[src/rtl/usb_host_tx.sv]
// Host-side USB full-speed transmitter: byte stream in, SYNC + NRZI/bit-stuffed
// data + EOP out on D+/D-, with CLKS_PER_BIT clocks per line symbol.
module usb_host_tx #(
  parameter int CLKS_PER_BIT = 4,
  parameter int STUFF_LIMIT  = 6
) (
  input  logic       clk48_host,
  input  logic       reset,
  input  logic       tx_valid,
  input  logic [7:0] tx_data,
  input  logic       tx_last,
  output logic       tx_ready,
  output logic       usb_d_p_o,
  output logic       usb_d_n_o,
  output logic       usb_tx_en,
  output logic       busy,
  output logic       underrun
);
  localparam int             BCW       = (CLKS_PER_BIT > 1) ? $clog2(CLKS_PER_BIT) : 1;
  localparam logic [BCW-1:0] BC_MAX    = BCW'(CLKS_PER_BIT - 1);
  localparam logic [2:0]     STUFF_MAX = 3'(STUFF_LIMIT);

  typedef enum logic [2:0] {
    S_IDLE, S_SYNC, S_DATA, S_ABORT, S_EOP_SE0, S_EOP_J
  } state_t;

  state_t         r_state, w_state_nxt;
  logic [BCW-1:0] r_bitcnt;
  logic [7:0]     r_shift, r_hold;
  logic [3:0]     r_bitidx;    // bits of the current byte already on the line
  logic [3:0]     r_aux;       // abort / EOP symbol counter
  logic [2:0]     r_stuffcnt;
  logic           r_hold_full, r_hold_last, r_last_acc, r_cur_last;
  logic           r_level;     // NRZI level, 1 = J
  logic           r_dp, r_dn, r_underrun;

  logic w_strobe, w_bound, w_load, w_accept, w_emit, w_data_bit;
  logic w_start, w_stuff, w_adv, w_se0, w_underrun, w_abort_step;
  logic w_eop_again, w_eop_j, w_finish;

  assign w_strobe = (r_state != S_IDLE) && (r_bitcnt == BC_MAX);
  // Byte boundary in SYNC/DATA that is not the end of the packet.
  assign w_bound  = ((r_state == S_SYNC) || (r_state == S_DATA)) && w_strobe &&
                    (r_stuffcnt != STUFF_MAX) && (r_bitidx == 4'd8) && !r_cur_last;
  assign w_load   = w_bound && r_hold_full;
  // New bytes are refused while an aborted packet drains, so IDLE always
  // starts with an empty holding register.
  assign tx_ready = (!r_hold_full || w_load) && !r_last_acc &&
                    ((r_state == S_IDLE) || (r_state == S_SYNC) || (r_state == S_DATA));
  assign w_accept   = tx_valid && tx_ready;
  assign w_emit     = w_adv || w_load;
  assign w_data_bit = w_load ? r_hold[0] : r_shift[0];

  assign usb_d_p_o = r_dp;
  assign usb_d_n_o = r_dn;
  assign usb_tx_en = (r_state != S_IDLE);
  assign busy      = (r_state != S_IDLE);
  assign underrun  = r_underrun;

  // State register.
  always_ff @(posedge clk48_host) begin
    if (reset) r_state <= S_IDLE;
    else       r_state <= w_state_nxt;
  end

  // Next state and per-strobe symbol decisions.
  always_comb begin
    w_state_nxt  = r_state;
    w_start      = 1'b0;
    w_stuff      = 1'b0;
    w_adv        = 1'b0;
    w_se0        = 1'b0;
    w_underrun   = 1'b0;
    w_abort_step = 1'b0;
    w_eop_again  = 1'b0;
    w_eop_j      = 1'b0;
    w_finish     = 1'b0;
    case (r_state)
      S_IDLE: if (w_accept) begin
        w_start     = 1'b1;
        w_state_nxt = S_SYNC;
      end
      S_SYNC, S_DATA: if (w_strobe) begin
        if (r_stuffcnt == STUFF_MAX) w_stuff = 1'b1;
        else if (r_bitidx != 4'd8)   w_adv   = 1'b1;
        else if (r_cur_last) begin
          w_se0       = 1'b1;
          w_state_nxt = S_EOP_SE0;
        end else if (r_hold_full) begin
          w_state_nxt = S_DATA;
        end else begin
          w_underrun  = 1'b1;
          w_state_nxt = S_ABORT;
        end
      end
      S_ABORT: if (w_strobe) begin
        if (r_aux == 4'd8) begin
          w_se0       = 1'b1;
          w_state_nxt = S_EOP_SE0;
        end else begin
          w_abort_step = 1'b1;
        end
      end
      S_EOP_SE0: if (w_strobe) begin
        if (r_aux == 4'd0) w_eop_again = 1'b1;
        else begin
          w_eop_j     = 1'b1;
          w_state_nxt = S_EOP_J;
        end
      end
      S_EOP_J: if (w_strobe) begin
        w_finish    = 1'b1;
        w_state_nxt = S_IDLE;
      end
      default: w_state_nxt = S_IDLE;
    endcase
  end

  // Datapath: bit timer, holding register, shifter, stuffing and line drive.
  always_ff @(posedge clk48_host) begin
    if (reset) begin
      r_bitcnt    <= '0;
      r_shift     <= '0;
      r_hold      <= '0;
      r_bitidx    <= '0;
      r_aux       <= '0;
      r_stuffcnt  <= '0;
      r_hold_full <= 1'b0;
      r_hold_last <= 1'b0;
      r_last_acc  <= 1'b0;
      r_cur_last  <= 1'b0;
      r_level     <= 1'b1;
      r_dp        <= 1'b1;
      r_dn        <= 1'b0;
      r_underrun  <= 1'b0;
    end else begin
      r_underrun <= w_underrun;

      if (w_start)                r_bitcnt <= '0;
      else if (r_state != S_IDLE) r_bitcnt <= (r_bitcnt == BC_MAX) ? '0 : r_bitcnt + 1'b1;

      if (w_load) r_hold_full <= 1'b0;
      if (w_accept) begin
        r_hold      <= tx_data;
        r_hold_last <= tx_last;
        r_hold_full <= 1'b1;
        if (tx_last) r_last_acc <= 1'b1;
      end

      // First SYNC bit (a 0) goes out on the accept edge: J -> K.
      if (w_start) begin
        r_shift    <= 8'h40;
        r_bitidx   <= 4'd1;
        r_stuffcnt <= '0;
        r_cur_last <= 1'b0;
        r_level    <= 1'b0;
        r_dp       <= 1'b0;
        r_dn       <= 1'b1;
      end

      // Stuff bit: a forced 0, so toggle; the shifter holds.
      if (w_stuff) begin
        r_level    <= !r_level;
        r_dp       <= !r_level;
        r_dn       <= r_level;
        r_stuffcnt <= '0;
      end

      if (w_emit) begin
        r_shift  <= w_load ? {1'b0, r_hold[7:1]} : {1'b0, r_shift[7:1]};
        r_bitidx <= w_load ? 4'd1 : r_bitidx + 4'd1;
        if (w_load) r_cur_last <= r_hold_last;
        if (w_data_bit) begin
          r_stuffcnt <= (r_stuffcnt == STUFF_MAX) ? r_stuffcnt : r_stuffcnt + 3'd1;
        end else begin
          r_level    <= !r_level;
          r_dp       <= !r_level;
          r_dn       <= r_level;
          r_stuffcnt <= '0;
        end
      end

      // Abort sends 1s unstuffed: the line simply keeps its level.
      if (w_underrun)   r_aux <= 4'd1;
      if (w_abort_step) r_aux <= r_aux + 4'd1;

      if (w_se0) begin
        r_dp  <= 1'b0;
        r_dn  <= 1'b0;
        r_aux <= 4'd0;
      end
      if (w_eop_again) r_aux <= 4'd1;
      if (w_eop_j) begin
        r_dp <= 1'b1;
        r_dn <= 1'b0;
      end
      if (w_finish) begin
        r_level    <= 1'b1;
        r_stuffcnt <= '0;
        r_last_acc <= 1'b0;
      end
    end
  end
endmodule

[config.mk]
export PLATFORM = asap7
export DESIGN_NAME = usb_host_tx
export DESIGN_NICKNAME = d
export VERILOG_FILES = /design/src/rtl/usb_host_tx.sv
export SDC_FILE = /design/constraint.sdc
export NUM_CORES = 1
export LEC_CHECK = 0
export BUFFER_PORTS_ARGS = -buffer_cell BUFx2_ASAP7_75t_R
export CAP_MARGIN = 20
export CORE_UTILIZATION = 54
export CORNER = BC
export DETAILED_ROUTE_END_ITERATION = 12
export PLACE_DENSITY_LB_ADDON = 0.12
export SETUP_SLACK_MARGIN = 15.0
export SLEW_MARGIN = 20
export SYNTH_ARGS = -nofsm -noshare
export SYNTH_HDL_FRONTEND = slang
export SYNTH_SLANG_ARGS = --single-unit
export TNS_END_PERCENT = 30
[constraint.sdc]
# times in ps, capacitances in fF
create_clock -name clk48_host -period 200 [get_ports clk48_host]
set_clock_uncertainty 5 [all_clocks]
set_input_delay 10 -clock clk48_host [delete_from_list [all_inputs] [get_ports clk48_host]]
set_output_delay 10 -clock clk48_host [all_outputs]
set_load 2 [all_outputs]
# ---- After elaboration in Yosys (flattened, before gate mapping)
# Cells that the tools add are included.
dict set report classes {
  n_addsub 4
  eq_ne 21
  mux 80
  reduce_logical 35
}
# operator count
set ops {}
lappend ops {{1-bit 2-to-1 mux} 54}
lappend ops {{3-bit 2-to-1 mux} 15}
lappend ops {{4-bit 2-to-1 mux} 5}
lappend ops {{2-bit != test (second input constant)} 9}
lappend ops {{8-bit 2-to-1 mux} 2}
lappend ops {{3-bit one-hot mux with 5 select lines} 1}
lappend ops {{3-bit == test (second input constant)} 3}
lappend ops {{1-bit logical AND} 9}
lappend ops {{9-bit AND reduction} 1}
lappend ops {{4-bit by 1-bit adder with 4-bit output (second input constant)} 2}
lappend ops {{4-bit == test (second input constant)} 2}
lappend ops {{2-bit OR reduction} 4}
lappend ops {{7-bit 2-to-1 mux} 1}
lappend ops {{3-bit by 2-bit == test with 1-bit output (second input constant)} 2}
lappend ops {{3-bit != test (second input constant)} 2}
lappend ops {{2-bit nonzero test} 3}
lappend ops {{3-bit nonzero test} 2}
lappend ops {{3-bit OR reduction} 2}
lappend ops {{1-bit logical OR} 5}
lappend ops {{1-bit logical NOT} 4}
lappend ops {{4-bit logical NOT} 1}
lappend ops {{4-bit != test (second input constant)} 1}
lappend ops {{2-bit AND reduction} 2}
lappend ops {{4-bit nonzero test} 1}
lappend ops {{7 further kinds} 7}
dict set report word_totals {
  ff_bits 40
  in_bits 12
}

# ---- Depth between registers and ports, before layout
# Gate-level depths: netlist of run 1.
dict set report depth {
  ltp_word 18
  mapped_depth 8
  mapped_depth_nobuf 6
}

# ---- Worst setup path before layout of run 1
# Ideal clock, no wire load.
dict set report synth_timing {
  kind {flip-flop to flip-flop}
  start {register r_bitidx[0]}
  end {register r_stuffcnt[1]}
  setup_time_ps 14.0
  t_arrival_ps 202.3
  required_ps 181.0
  path_slack_ps -21.3
  stages_incl_launch_ff 7
  path_buffers 0
  period_less_slack_ps 221.3
  path_cell_list {DFFHQNx1 > INVx1 > OR4x1 > OR5x2 > OA22x2 > OR4x1 > NAND3x1}
}
dict set report synth_via {
  elab_chain_len 12
  elab_cells_between_ends 22
}
# item line
set synth_rtl {}
lappend synth_rtl {{start, declared} 30} ;# logic [3:0] r_bitidx;
lappend synth_rtl {{start signal, assigned} 171} ;# r_bitidx <= w_load ? 4'd1 : r_bitidx + 4'd1;
lappend synth_rtl {{4-bit == test} 44} ;# (r_stuffcnt != STUFF_MAX) && (r_bitidx == 4'd8) && !r_cur_last;
lappend synth_rtl {{1-bit logical AND (2 in a row)} 44}
lappend synth_rtl {{1-bit logical AND} 45} ;# assign w_load = w_bound && r_hold_full;
lappend synth_rtl {{1-bit logical OR} 48} ;# assign tx_ready = (!r_hold_full || w_load) && !r_last_acc &&
lappend synth_rtl {{1-bit logical AND (2 in a row)} 48}
lappend synth_rtl {{1-bit logical AND} 50} ;# assign w_accept = tx_valid && tx_ready;
lappend synth_rtl {{1-bit 2-to-1 mux} 79} ;# S_IDLE: if (w_accept) begin
lappend synth_rtl {{1-bit 2-to-1 mux} 78} ;# case (r_state)
lappend synth_rtl {{3-bit nonzero test (no line)} -}
lappend synth_rtl {{2-bit AND reduction (no line)} -}
lappend synth_rtl {{end signal, assigned} 174} ;# r_stuffcnt <= (r_stuffcnt == STUFF_MAX) ? r_stuffcnt : r_stuffcnt + 3'd1;
lappend synth_rtl {{end, declared} 32} ;# logic [2:0] r_stuffcnt;
# Parallel ways exist; a longest one is shown, timed or not.
# A chain may end at the register's enable or synchronous reset.

# ---- Worst setup path in the final report of run 1
dict set report layout_timing {
  start {register r_state[0]}
  end {output tx_ready}
}
dict set report layout_via {
  elab_chain_len 10
  elab_cells_between_ends 16
}
# item line
set layout_rtl {}
lappend layout_rtl {{start, declared} 27} ;# state_t r_state, w_state_nxt;
lappend layout_rtl {{start signal, assigned} 63} ;# else r_state <= w_state_nxt;
lappend layout_rtl {{3-bit by 1-bit == test with 1-bit output, or another cell as far along} {43, 49}}
lappend layout_rtl {{1-bit logical OR / 1-bit logical AND (equally long branches)} {43, 41}}
lappend layout_rtl {{1-bit logical AND (2 in a row)} 43} ;# assign w_bound = ((r_state == S_SYNC) || (r_state == S_DATA)) && w_strobe &&
lappend layout_rtl {{1-bit logical AND (2 in a row)} 44}
lappend layout_rtl {{1-bit logical AND} 45}
lappend layout_rtl {{1-bit logical OR} 48}
lappend layout_rtl {{1-bit logical AND} 48}
lappend layout_rtl {{1-bit logical AND *} 48}
lappend layout_rtl {{end, declared} 12} ;# output logic tx_ready,
# Every way passes the cells marked *; elsewhere a longest branch is shown, timed or not.

==> results of run 1 <==
[cells in the mapped netlist]
master | count | share of area
OA22x2_ASAP7_75t_R | 8 | 0.037
AO32x1_ASAP7_75t_R | 2 | 0.0075
AOI21x1_ASAP7_75t_R | 9 | 0.034
AND5x1_ASAP7_75t_R | 1 | 0.0037
XOR2x1_ASAP7_75t_R | 1 | 0.0056
AO31x2_ASAP7_75t_R | 1 | 0.0075
DFFHQNx1_ASAP7_75t_R | 39 | 0.36
BUFx3_ASAP7_75t_R | 1 | 0.0028
AOI22x1_ASAP7_75t_R | 1 | 0.0047
NOR3x1_ASAP7_75t_R | 1 | 0.0051
NOR2x1_ASAP7_75t_R | 17 | 0.048
OAI21x1_ASAP7_75t_R | 4 | 0.015
AND4x1_ASAP7_75t_R | 7 | 0.023
AO21x1_ASAP7_75t_R | 18 | 0.050
AND2x2_ASAP7_75t_R | 8 | 0.022
NAND2x2_ASAP7_75t_R | 2 | 0.0093
BUFx6f_ASAP7_75t_R | 2 | 0.0093
AO221x1_ASAP7_75t_R | 3 | 0.014
BUFx2_ASAP7_75t_R | 10 | 0.023
AND3x1_ASAP7_75t_R | 21 | 0.059
OR4x1_ASAP7_75t_R | 7 | 0.023
OA211x2_ASAP7_75t_R | 14 | 0.052
OR2x2_ASAP7_75t_R | 3 | 0.0084
NAND3x1_ASAP7_75t_R | 3 | 0.015
OR5x2_ASAP7_75t_R | 1 | 0.0042
OR3x1_ASAP7_75t_R | 10 | 0.028
NOR2x2_ASAP7_75t_R | 1 | 0.0047
OA21x2_ASAP7_75t_R | 14 | 0.046
INVx1_ASAP7_75t_R | 26 | 0.036
AOI211x1_ASAP7_75t_R | 1 | 0.0056
NAND2x1_ASAP7_75t_R | 12 | 0.034
[sequential cells by signal, summed over array words and instances (netlist names), 2 cells and up]
| name | count |
|---|---|
| r_hold | 8 |
| r_shift | 7 |
| r_aux | 4 |
| r_bitidx | 4 |
| r_state | 3 |
| r_stuffcnt | 3 |
| r_bitcnt | 2 |
[power breakdown]
part           internal (mW)  switching (mW)
Sequential             0.350          0.0286
Combinational          0.247           0.206
Clock                  0.140           0.104
[logic make-up after synthesis]
kind of cell,share of synthesized area
AND/OR/NAND/NOR,0.286
buffers and inverters,0.0717
flip-flops,0.363
XOR/XNOR,0.00559
AO/OA/AOI/OAI,0.273
[layer usage]
layer,track usage,vias up,routed length (um)
M7,0,-,0
M6,0,0,0
M5,0.0276,0,14
M4,0.0237,13,57
M3,0.173,136,314
M2,0.212,1379,259
M1,-,1061,-
[per-stage QoR]
stage          power [mW]  instance area (sq um)
4_1_cts              1.05                   40.8
3_5_place_dp        0.748                   36.7
5_1_grt              1.10                   41.9
3_3_place_gp        0.747                   36.7
2_1_floorplan       0.669                   31.4
6_report             1.07                   41.9
[worst max-delay path by stage]
stage / cells after the start / to / slack, ps
floorplan: 7 / r_stuffcnt[1] / -13
global placement: 6 / r_stuffcnt[1] / -7
detailed placement: 6 / r_stuffcnt[1] / -9
CTS: 6 / tx_ready / -13
global route: 6 / tx_ready / -20
finish: 6 / tx_ready / -16
[repair_timing]
| action | 4_1_cts | 5_1_grt |
|---|---|---|
| resized for setup | 19 | 11 |
| hold endpoints to repair | 15 | 0 |
| setup buffers | 10 | 6 |
| endpoints found under the setup margin | 39 | 40 |
| pin swaps | 39 | 35 |
| cloned | 0 | 2 |
| hold buffers | 20 | 0 |
[area by class of cell]
| class | count | area (sq um) | share of cell area |
|---|---|---|---|
| multi-input combinational | 172 | 18.2 | 0.435 |
| sequential | 39 | 11.4 | 0.272 |
| timing repair buffer | 93 | 8.41 | 0.201 |
| tap | 54 | 1.57 | 0.0376 |
| inverter | 26 | 1.17 | 0.0278 |
| clock buffer | 8 | 1.11 | 0.0264 |
[worst register-to-register path, stage by stage, from the launching register on]
cell,delay (ps)
DFFHQNx2_ASAP7_75t_R,48
XOR2x1_ASAP7_75t_R,19
BUFx3_ASAP7_75t_R,17
NAND3x1_ASAP7_75t_R,9
OR5x2_ASAP7_75t_R,40
OA22x2_ASAP7_75t_R,24
BUFx6f_ASAP7_75t_R,14
OR3x1_ASAP7_75t_R,20
NAND2x1_ASAP7_75t_R,8
==> results.tsv, run 1 <==
metric	value	unit
clock edge transition at the registers on the reported setup and hold paths	28	ps
Worst Hold Path Cells	4	
number of fill cells in the layout	271	
Max-slew headroom	0.870	
Initial Util	0.568	
CP startpoint	r_state[0]	
kind of cell with the highest combined delay on the critical path	flip-flops	
highest achievable clock rate	4630	MHz
capture instance of the worst register-to-register path	r_stuffcnt[0]	
total number of clock tree sinks	39	
Buf+Inv Stages, Crit Path	2	
TritonCTS Buffers	5	
grt total ovfl	0	
max-slew violation count	0	
Area Overhead vs Synth	33.9	%
count of buffers from port buffering	17	
final standard cell count with taps included and fillers excluded	392	
global-route total usage across every layer	0.0898	
outcome	finished, violations left	
setup ws final	-16.2	ps
count of final setup violators	21	
setup slack of the worst register-to-register path	-14	ps
Total Negative Setup Slacks	-146	ps
worst path required time	185	ps
worst hold margin	6.04	ps
total via count after detailed routing	2589	
die area	92.4	sq um
area inside the core boundary	55.1	sq um
post-place setup slack	-8.65	ps
cell-by-cell listing of the critical path	XOR2x1 -> AND3x1 -> AO31x2 -> BUFx6f -> AND4x1 -> BUFx3	
Detailed Place HPWL	421	um
post-synthesis area per instance	0.126	sq um
number of global-route vias before repair	2323	
buffer type at the clock tree root	BUFx2_ASAP7_75t_R	
number of primary I/O pins	18	
failing checks	negative setup slack	
residual antenna-violating net count after detailed routing	0	
max-cap violations	0	
reg-to-reg critical path startpoint	r_state[0]	
level count of the clock H-tree	2	
maximum net fanout on the critical path	2	
wirelength, routed	645	um
post-route minimum period	216	ps
kind of critical path	flop to output pin	
clock latency of the later-clocked register in the worst-skew pair	40	ps
post-placement cell count	346	
largest net degree at the start of global routing	20	
worst IR drop on VDD	6780	uV
worst reg2reg path depth	8	
actual transition at the worst max-transition pin	41.5	ps
Max Buffers Root-to-Sink	2	
number of iterations in the first detailed-routing pass	3	
antenna cells	0	
total count of hold-check failures in the final report	0	
launch instance of the worst min-delay path	tx_data[4]	
post-synthesis register bit count	39	
total number of yosys warnings	1	
sort of element at the start of the critical path	flop	
category of the worst setup path capture point	output pin	
commonest cells after routing, fill and taps aside	BUFx3_ASAP7_75t_R, BUFx2_ASAP7_75t_R, DFFHQNx1_ASAP7_75t_R	
global-route wire length before repair	1.04	mm
Endpoint, Worst Hold	r_hold[4]	
Unique masters post-synth	31	
Die Height	9.61	um
fraction of final layout cells sized beyond drive strength 1	0.494	
routed wirelength normalized by instance count	1.65	um
number of placement rows	27	
CTS tree	done	
most common library cell in the layout ignoring fill and taps	BUFx3_ASAP7_75t_R	
Worst Path Arrival	201	ps
DR vias/cell	6.60	
Mapped Nets	260	
Syn Std Cell Area	31.3	sq um
initial detailed-routing violation count	49	
Net count, final	349	
largest stage delay on the critical path	48	ps
library cell contributing the largest single delay on the critical path	DFFHQNx2_ASAP7_75t_R	
Placer Congestion	0.566	
sequential cell area fraction in the yosys report	0.363	
cell count after synthesis	248	
floorplan die width	9.61	um
power density cells	25600	nW/um^2
Finished Core Util	0.760	
Tightest Hold Check Type	input pin to flop	
final cycle utilization of the critical path	1.08	
drc violations	0	
leakage dissipation	31.1	nW
setup repair after global routing missed its margin	true	
Power figures use the tool's default switching activity.
==> inputs of run 2 (changes only) <==
--- a/config.mk
+++ b/config.mk
@@ -7,7 +7,7 @@
 export LEC_CHECK = 0
 export BUFFER_PORTS_ARGS = -buffer_cell BUFx2_ASAP7_75t_R
 export CAP_MARGIN = 20
-export CORE_UTILIZATION = 54
+export CORE_UTILIZATION = 55
 export CORNER = BC
 export DETAILED_ROUTE_END_ITERATION = 12
 export PLACE_DENSITY_LB_ADDON = 0.12
==> constraint.sdc (replaced) <==
# times in ps, capacitances in fF
create_clock -name clk48_host -period 230 [get_ports clk48_host]
set_clock_uncertainty 5 [all_clocks]
set_input_delay 11.5 -clock clk48_host [delete_from_list [all_inputs] [get_ports clk48_host]]
set_output_delay 11.5 -clock clk48_host [all_outputs]
set_load 2 [all_outputs]
==> results.tsv, run 2 (same netlist as run 1, synthesis figures left out) <==
metric	value	unit
outcome	complete, no violations	
kind of critical path	flop to flop	
buffer type at the clock tree root	BUFx2_ASAP7_75t_R	
Placer Congestion	0.549	
DR vias/cell	6.66	
Tightest Hold Check Type	input pin to flop	
residual antenna-violating net count after detailed routing	0	
registers with the most flip-flops	r_hold: 8 flops, r_shift: 7 flops	
Worst Path Arrival	239	ps
global-route wire length before repair	989	um
termination of the worst setup path	r_stuffcnt[1]	
Max Buffers Root-to-Sink	2	
Max-slew headroom	0.797	
global-route total usage across every layer	0.0842	
max-cap violations	0	
worst reg2reg path depth	7	
Initial Util	0.572	
TritonCTS Buffers	5	
number of global-route vias before repair	2247	
reg-to-reg critical path startpoint	r_state[0]	
crit-path most repeated cell	NAND3x1_ASAP7_75t_R	
initial detailed-routing violation count	35	
routed wirelength normalized by instance count	1.58	um
area inside the core boundary	54.7	sq um
M2 Wirelength	249	um
wirelength, routed	572	um
total via count after detailed routing	2419	
grt total ovfl	0	
M3 wire len	259	um
sort of element at the start of the critical path	flop	
actual transition at the worst max-transition pin	65.0	ps
worst path required time	255	ps
largest net degree at the start of global routing	20	
setup repair after global routing missed its margin	true	
number of primary I/O pins	18	
number of placement rows	27	
leakage dissipation	26.2	nW
register with the most flip-flops	r_hold	
detailed-routed wire length on M4	48	um
worst IR drop on VDD	6060	uV
final cycle utilization of the critical path	0.931	
die area	91.1	sq um
number of iterations in the first detailed-routing pass	2	
fraction of final layout cells sized beyond drive strength 1	0.427	
capture instance of the worst register-to-register path	r_stuffcnt[1]	
Net count, final	320	
CP startpoint	r_state[0]	
maximum net fanout on the critical path	4	
clock latency of the later-clocked register in the worst-skew pair	41	ps
CTS tree	done	
count of buffers from port buffering	17	
Area Overhead vs Synth	22.4	%
max-slew violation count	0	
library cell contributing the largest single delay on the critical path	DFFHQNx2_ASAP7_75t_R	
largest stage delay on the critical path	48	ps
total count of hold-check failures in the final report	0	
highest achievable clock rate	4670	MHz
Finished Core Util	0.700	
category of the worst setup path capture point	flop	
post-route minimum period	214	ps
floorplan die width	9.54	um
setup slack of the worst register-to-register path	16	ps
total number of clock tree sinks	39	
antenna cells	0	
level count of the clock H-tree	2	
commonest cells after routing, fill and taps aside	BUFx2_ASAP7_75t_R, DFFHQNx1_ASAP7_75t_R, BUFx3_ASAP7_75t_R	
max reg flops	8	
drc violations	0	
power density cells	22300	nW/um^2
Detailed Place HPWL	397	um
cell-by-cell listing of the critical path	XOR2x1 -> BUFx3 -> NAND3x1 -> OR5x2 -> OA22x2 -> OR4x1 -> NAND3x1	
clock edge transition at the registers on the reported setup and hold paths	30	ps
Die Height	9.54	um
most common library cell in the layout ignoring fill and taps	BUFx2_ASAP7_75t_R	
Total Negative Setup Slacks	0	ps
count of final setup violators	0	
overall power after layout	853	uW
run 2: cell types whose count changed in the layout (fill, tap and decap cells not counted), moves of 2 or more:
cell,previous run,this run
NAND2x2_ASAP7_75t_R,4,2
BUFx6f_ASAP7_75t_R,13,2
AO21x1_ASAP7_75t_R,15,18
AO21x2_ASAP7_75t_R,3,0
BUFx3_ASAP7_75t_R,44,27
run 2: worst min path at each step:
stage,start,end,slack [ps],depth (start not counted)
final,tx_data[2],r_hold[2],7,4
after global routing,tx_data[4],r_hold[4],6,4
after CTS,reset,r_state[2],6,4
after detailed placement,tx_data[1],r_hold[1],29,2
after global placement,tx_data[1],r_hold[1],29,2
after floorplan,tx_data[0],r_hold[0],18,1
run 2: critical path, delay by kind of cell, from the launching register on:
family	cells	cell delay, ps
simple gates	4	87
compound gates	1	24
xor+xnor	1	22
flops	1	48
buf+inv	1	16
run 2: metrics by stage:
stage	hold slack, ps	cells	instance area (sq um)	setup WS (ps)
final	7.28	363	38.3	15.8
after global routing	5.62	363	38.3	12.3
after CTS	6.42	363	38.2	15.1
after detailed placement	29.0	324	34.7	15.0
after global placement	28.8	324	34.7	18.4
after floorplan	17.6	248	31.3	15.2
run 2: timing repair:
item / 4_1_cts / 5_1_grt
pin swaps: 2 / 4
resized for setup: 2 / 2
cloned: 0 / 0
hold endpoints to repair: 14 / 0
setup buffers: 11 / 0
hold buffers: 20 / 0
endpoints found under the setup margin: 5 / 9
run 2: layout make-up:
class                           instances  area, sq um
Tap cell                               54         1.57
Inverter                               26         1.15
Sequential cell                        39         11.4
Clock buffer                            7        0.919
Multi-Input combinational cell        170         17.8
Timing Repair Buffer                   66         5.35
Fill cell                             287         16.4
Clock inverter                          1        0.102
run 2: layer usage:
layer,share of wire,vias up,global-route usage
M5,0.024,0,0.0235
M7,0,-,0
M6,0,0,0
M3,0.45,116,0.159
M1,-,1002,-
M4,0.084,14,0.0220
M2,0.44,1287,0.205
run 2: power by group:
part	switching, mW	total [mW]	internal [mW]
sequential	0.0224	0.326	0.304
combinational	0.163	0.331	0.168
clock	0.0940	0.196	0.102
==> inputs of run 3 (changes only) <==
--- a/config.mk
+++ b/config.mk
@@ -10,6 +10,7 @@
 export CORE_UTILIZATION = 55
 export CORNER = BC
 export DETAILED_ROUTE_END_ITERATION = 12
+export GPL_TIMING_DRIVEN = 0
 export PLACE_DENSITY_LB_ADDON = 0.12
 export SETUP_SLACK_MARGIN = 15.0
 export SLEW_MARGIN = 20
==> results.tsv, run 3 (same netlist as run 1, synthesis figures left out) <==
metric	value	unit
largest stage delay on the critical path	43	ps
launch instance of the worst min-delay path	tx_data[4]	
number of global-route vias before repair	2270	
part of the power in the clock network	0.174	
cell-internal power	521	uW
Worst Hold Path Cells	4	
max-cap violations	0	
worst path required time	214	ps
CTS tree	done	
Placer Congestion	0.532	
count of buffers from port buffering	17	
Post-DP Area	34.2	sq um
drc violations	0	
Initial Util	0.572	
Endpoint, Worst Hold	r_hold[4]	
largest net degree at the start of global routing	15	
post-placement cell count	319	
setup repair after global routing missed its margin	true	
capture instance of the worst register-to-register path	r_stuffcnt[1]	
Total Negative Setup Slacks	0	ps
reg-to-reg critical path startpoint	r_state[0]	
routed wirelength normalized by instance count	1.59	um
final standard cell count with taps included and fillers excluded	370	
setup slack of the worst register-to-register path	9	ps
category of the worst setup path capture point	output pin	
fraction of power spent switching nets	0.359	
die area	91.1	sq um
worst reg2reg path depth	8	
CP startpoint	r_state[0]	
post-place setup slack	4.17	ps
actual transition at the worst max-transition pin	44.6	ps
floorplan die width	9.54	um
clock latency of the later-clocked register in the worst-skew pair	42	ps
outcome	complete, no violations	
Finished Core Util	0.706	
maximum net fanout on the critical path	5	
detailed-routed wire length on M4	48	um
M3 wire len	283	um
Area Overhead vs Synth	23.4	%
Gate power share	0.424	
Detailed Place HPWL	395	um
leakage dissipation	26.5	nW
number of iterations in the first detailed-routing pass	4	
Max Buffers Root-to-Sink	2	
power density cells	21000	nW/um^2
max-slew violation count	0	
sort of element at the start of the critical path	flop	
sequential fraction of design power	0.402	
Net count, final	327	
wirelength, routed	590	um
Worst Path Arrival	207	ps
area inside the core boundary	54.7	sq um
buffer type at the clock tree root	BUFx2_ASAP7_75t_R	
total via count after detailed routing	2489	
most common library cell in the layout ignoring fill and taps	BUFx2_ASAP7_75t_R	
worst IR drop on VDD	4080	uV
library cell contributing the largest single delay on the critical path	DFFHQNx1_ASAP7_75t_R	
global-route total usage across every layer	0.0851	
kind of critical path	flop to output pin	
net switching power figure	292	uW
count of final setup violators	0	
global-route wire length before repair	991	um
number of placement rows	27	
overall power after layout	813	uW
cell-by-cell listing of the critical path	BUFx6f -> XOR2x1 -> AND3x1 -> AO31x2 -> AND4x1 -> BUFx3	
max reg flops	8	
initial detailed-routing violation count	57	
DR vias/cell	6.73	
highest achievable clock rate	4470	MHz
antenna cells	0	
post-route cell area	38.6	sq um
TritonCTS Buffers	5	
final cycle utilization of the critical path	0.973	
number of primary I/O pins	18	
residual antenna-violating net count after detailed routing	0	
worst hold margin	6.08	ps
fraction of final layout cells sized beyond drive strength 1	0.443	
setup ws final	6.12	ps
registers with the most flip-flops	r_hold: 8 flops, r_shift: 7 flops	
register with the most flip-flops	r_hold	
total count of hold-check failures in the final report	0	
clock edge transition at the registers on the reported setup and hold paths	32	ps
total number of clock tree sinks	39	
commonest cells after routing, fill and taps aside	BUFx2_ASAP7_75t_R, DFFHQNx1_ASAP7_75t_R, BUFx3_ASAP7_75t_R	
Max-slew headroom	0.861	
level count of the clock H-tree	2	
post-route minimum period	224	ps
Die Height	9.54	um
grt total ovfl	0	
M2 Wirelength	244	um
Tightest Hold Check Type	input pin to flop	
-- run 3: cell count changes in the layout (fill, tap and decap cells not counted), sizes merged --
cell  previous run  this run
BUF             73        78
INV             27        29
-- run 3: worst max path at each step --
stage	endpoint	slack, ps	depth (start not counted)
after floorplan	r_stuffcnt[1]	15	7
final	tx_ready	6	6
after detailed placement	r_shift[3]	4	7
after CTS	tx_ready	5	5
after global placement	r_shift[3]	4	7
after global routing	tx_ready	0.2	6
-- run 3: layout make-up --
| class | count | area [sq um] |
|---|---|---|
| plain buffers | 13 | 1.31 |
| clock buffers | 5 | 0.365 |
| clock inverters | 3 | 0.292 |
| well taps | 54 | 1.57 |
| flip-flops and latches | 39 | 11.4 |
| multi-input cells | 170 | 17.7 |
| fillers | 282 | 16.1 |
| inverters | 26 | 1.15 |
| repair buffers | 60 | 4.80 |
-- run 3: repair_timing --
item / in CTS / in global routing
hold buffers: 19 / 0
pin swaps: 3 / 2
endpoints found under the setup margin: 22 / 27
resized for setup: 3 / 9
endpoints found under the hold margin: 12 / 0
setup buffers: 14 / 10
-- run 3: routing by layer --
layer	vias up	GRT usage	share of wire
M3	125	0.167	0.48
M7	-	0	0
M4	13	0.0248	0.081
M2	1336	0.197	0.41
M6	0	0	0
M1	1015	-	-
M5	0	0.0245	0.024
-- run 3: power by group through the flow --
stage	logic, mW	registers, mW	clock network [mW]
detailed placement	0.283	0.337	0
global route	0.356	0.329	0.149
finish	0.344	0.327	0.142
global placement	0.283	0.337	0
floorplan	0.243	0.335	0
CTS	0.320	0.327	0.143
-- run 3: critical path, delay by kind of cell (launching register included) --
kind,cells,cell delay (ps)
AND/OR/NAND/NOR,2,48
flip-flops,1,43
buffers and inverters,2,30
XOR/XNOR,1,21
AO/OA/AOI/OAI,1,23
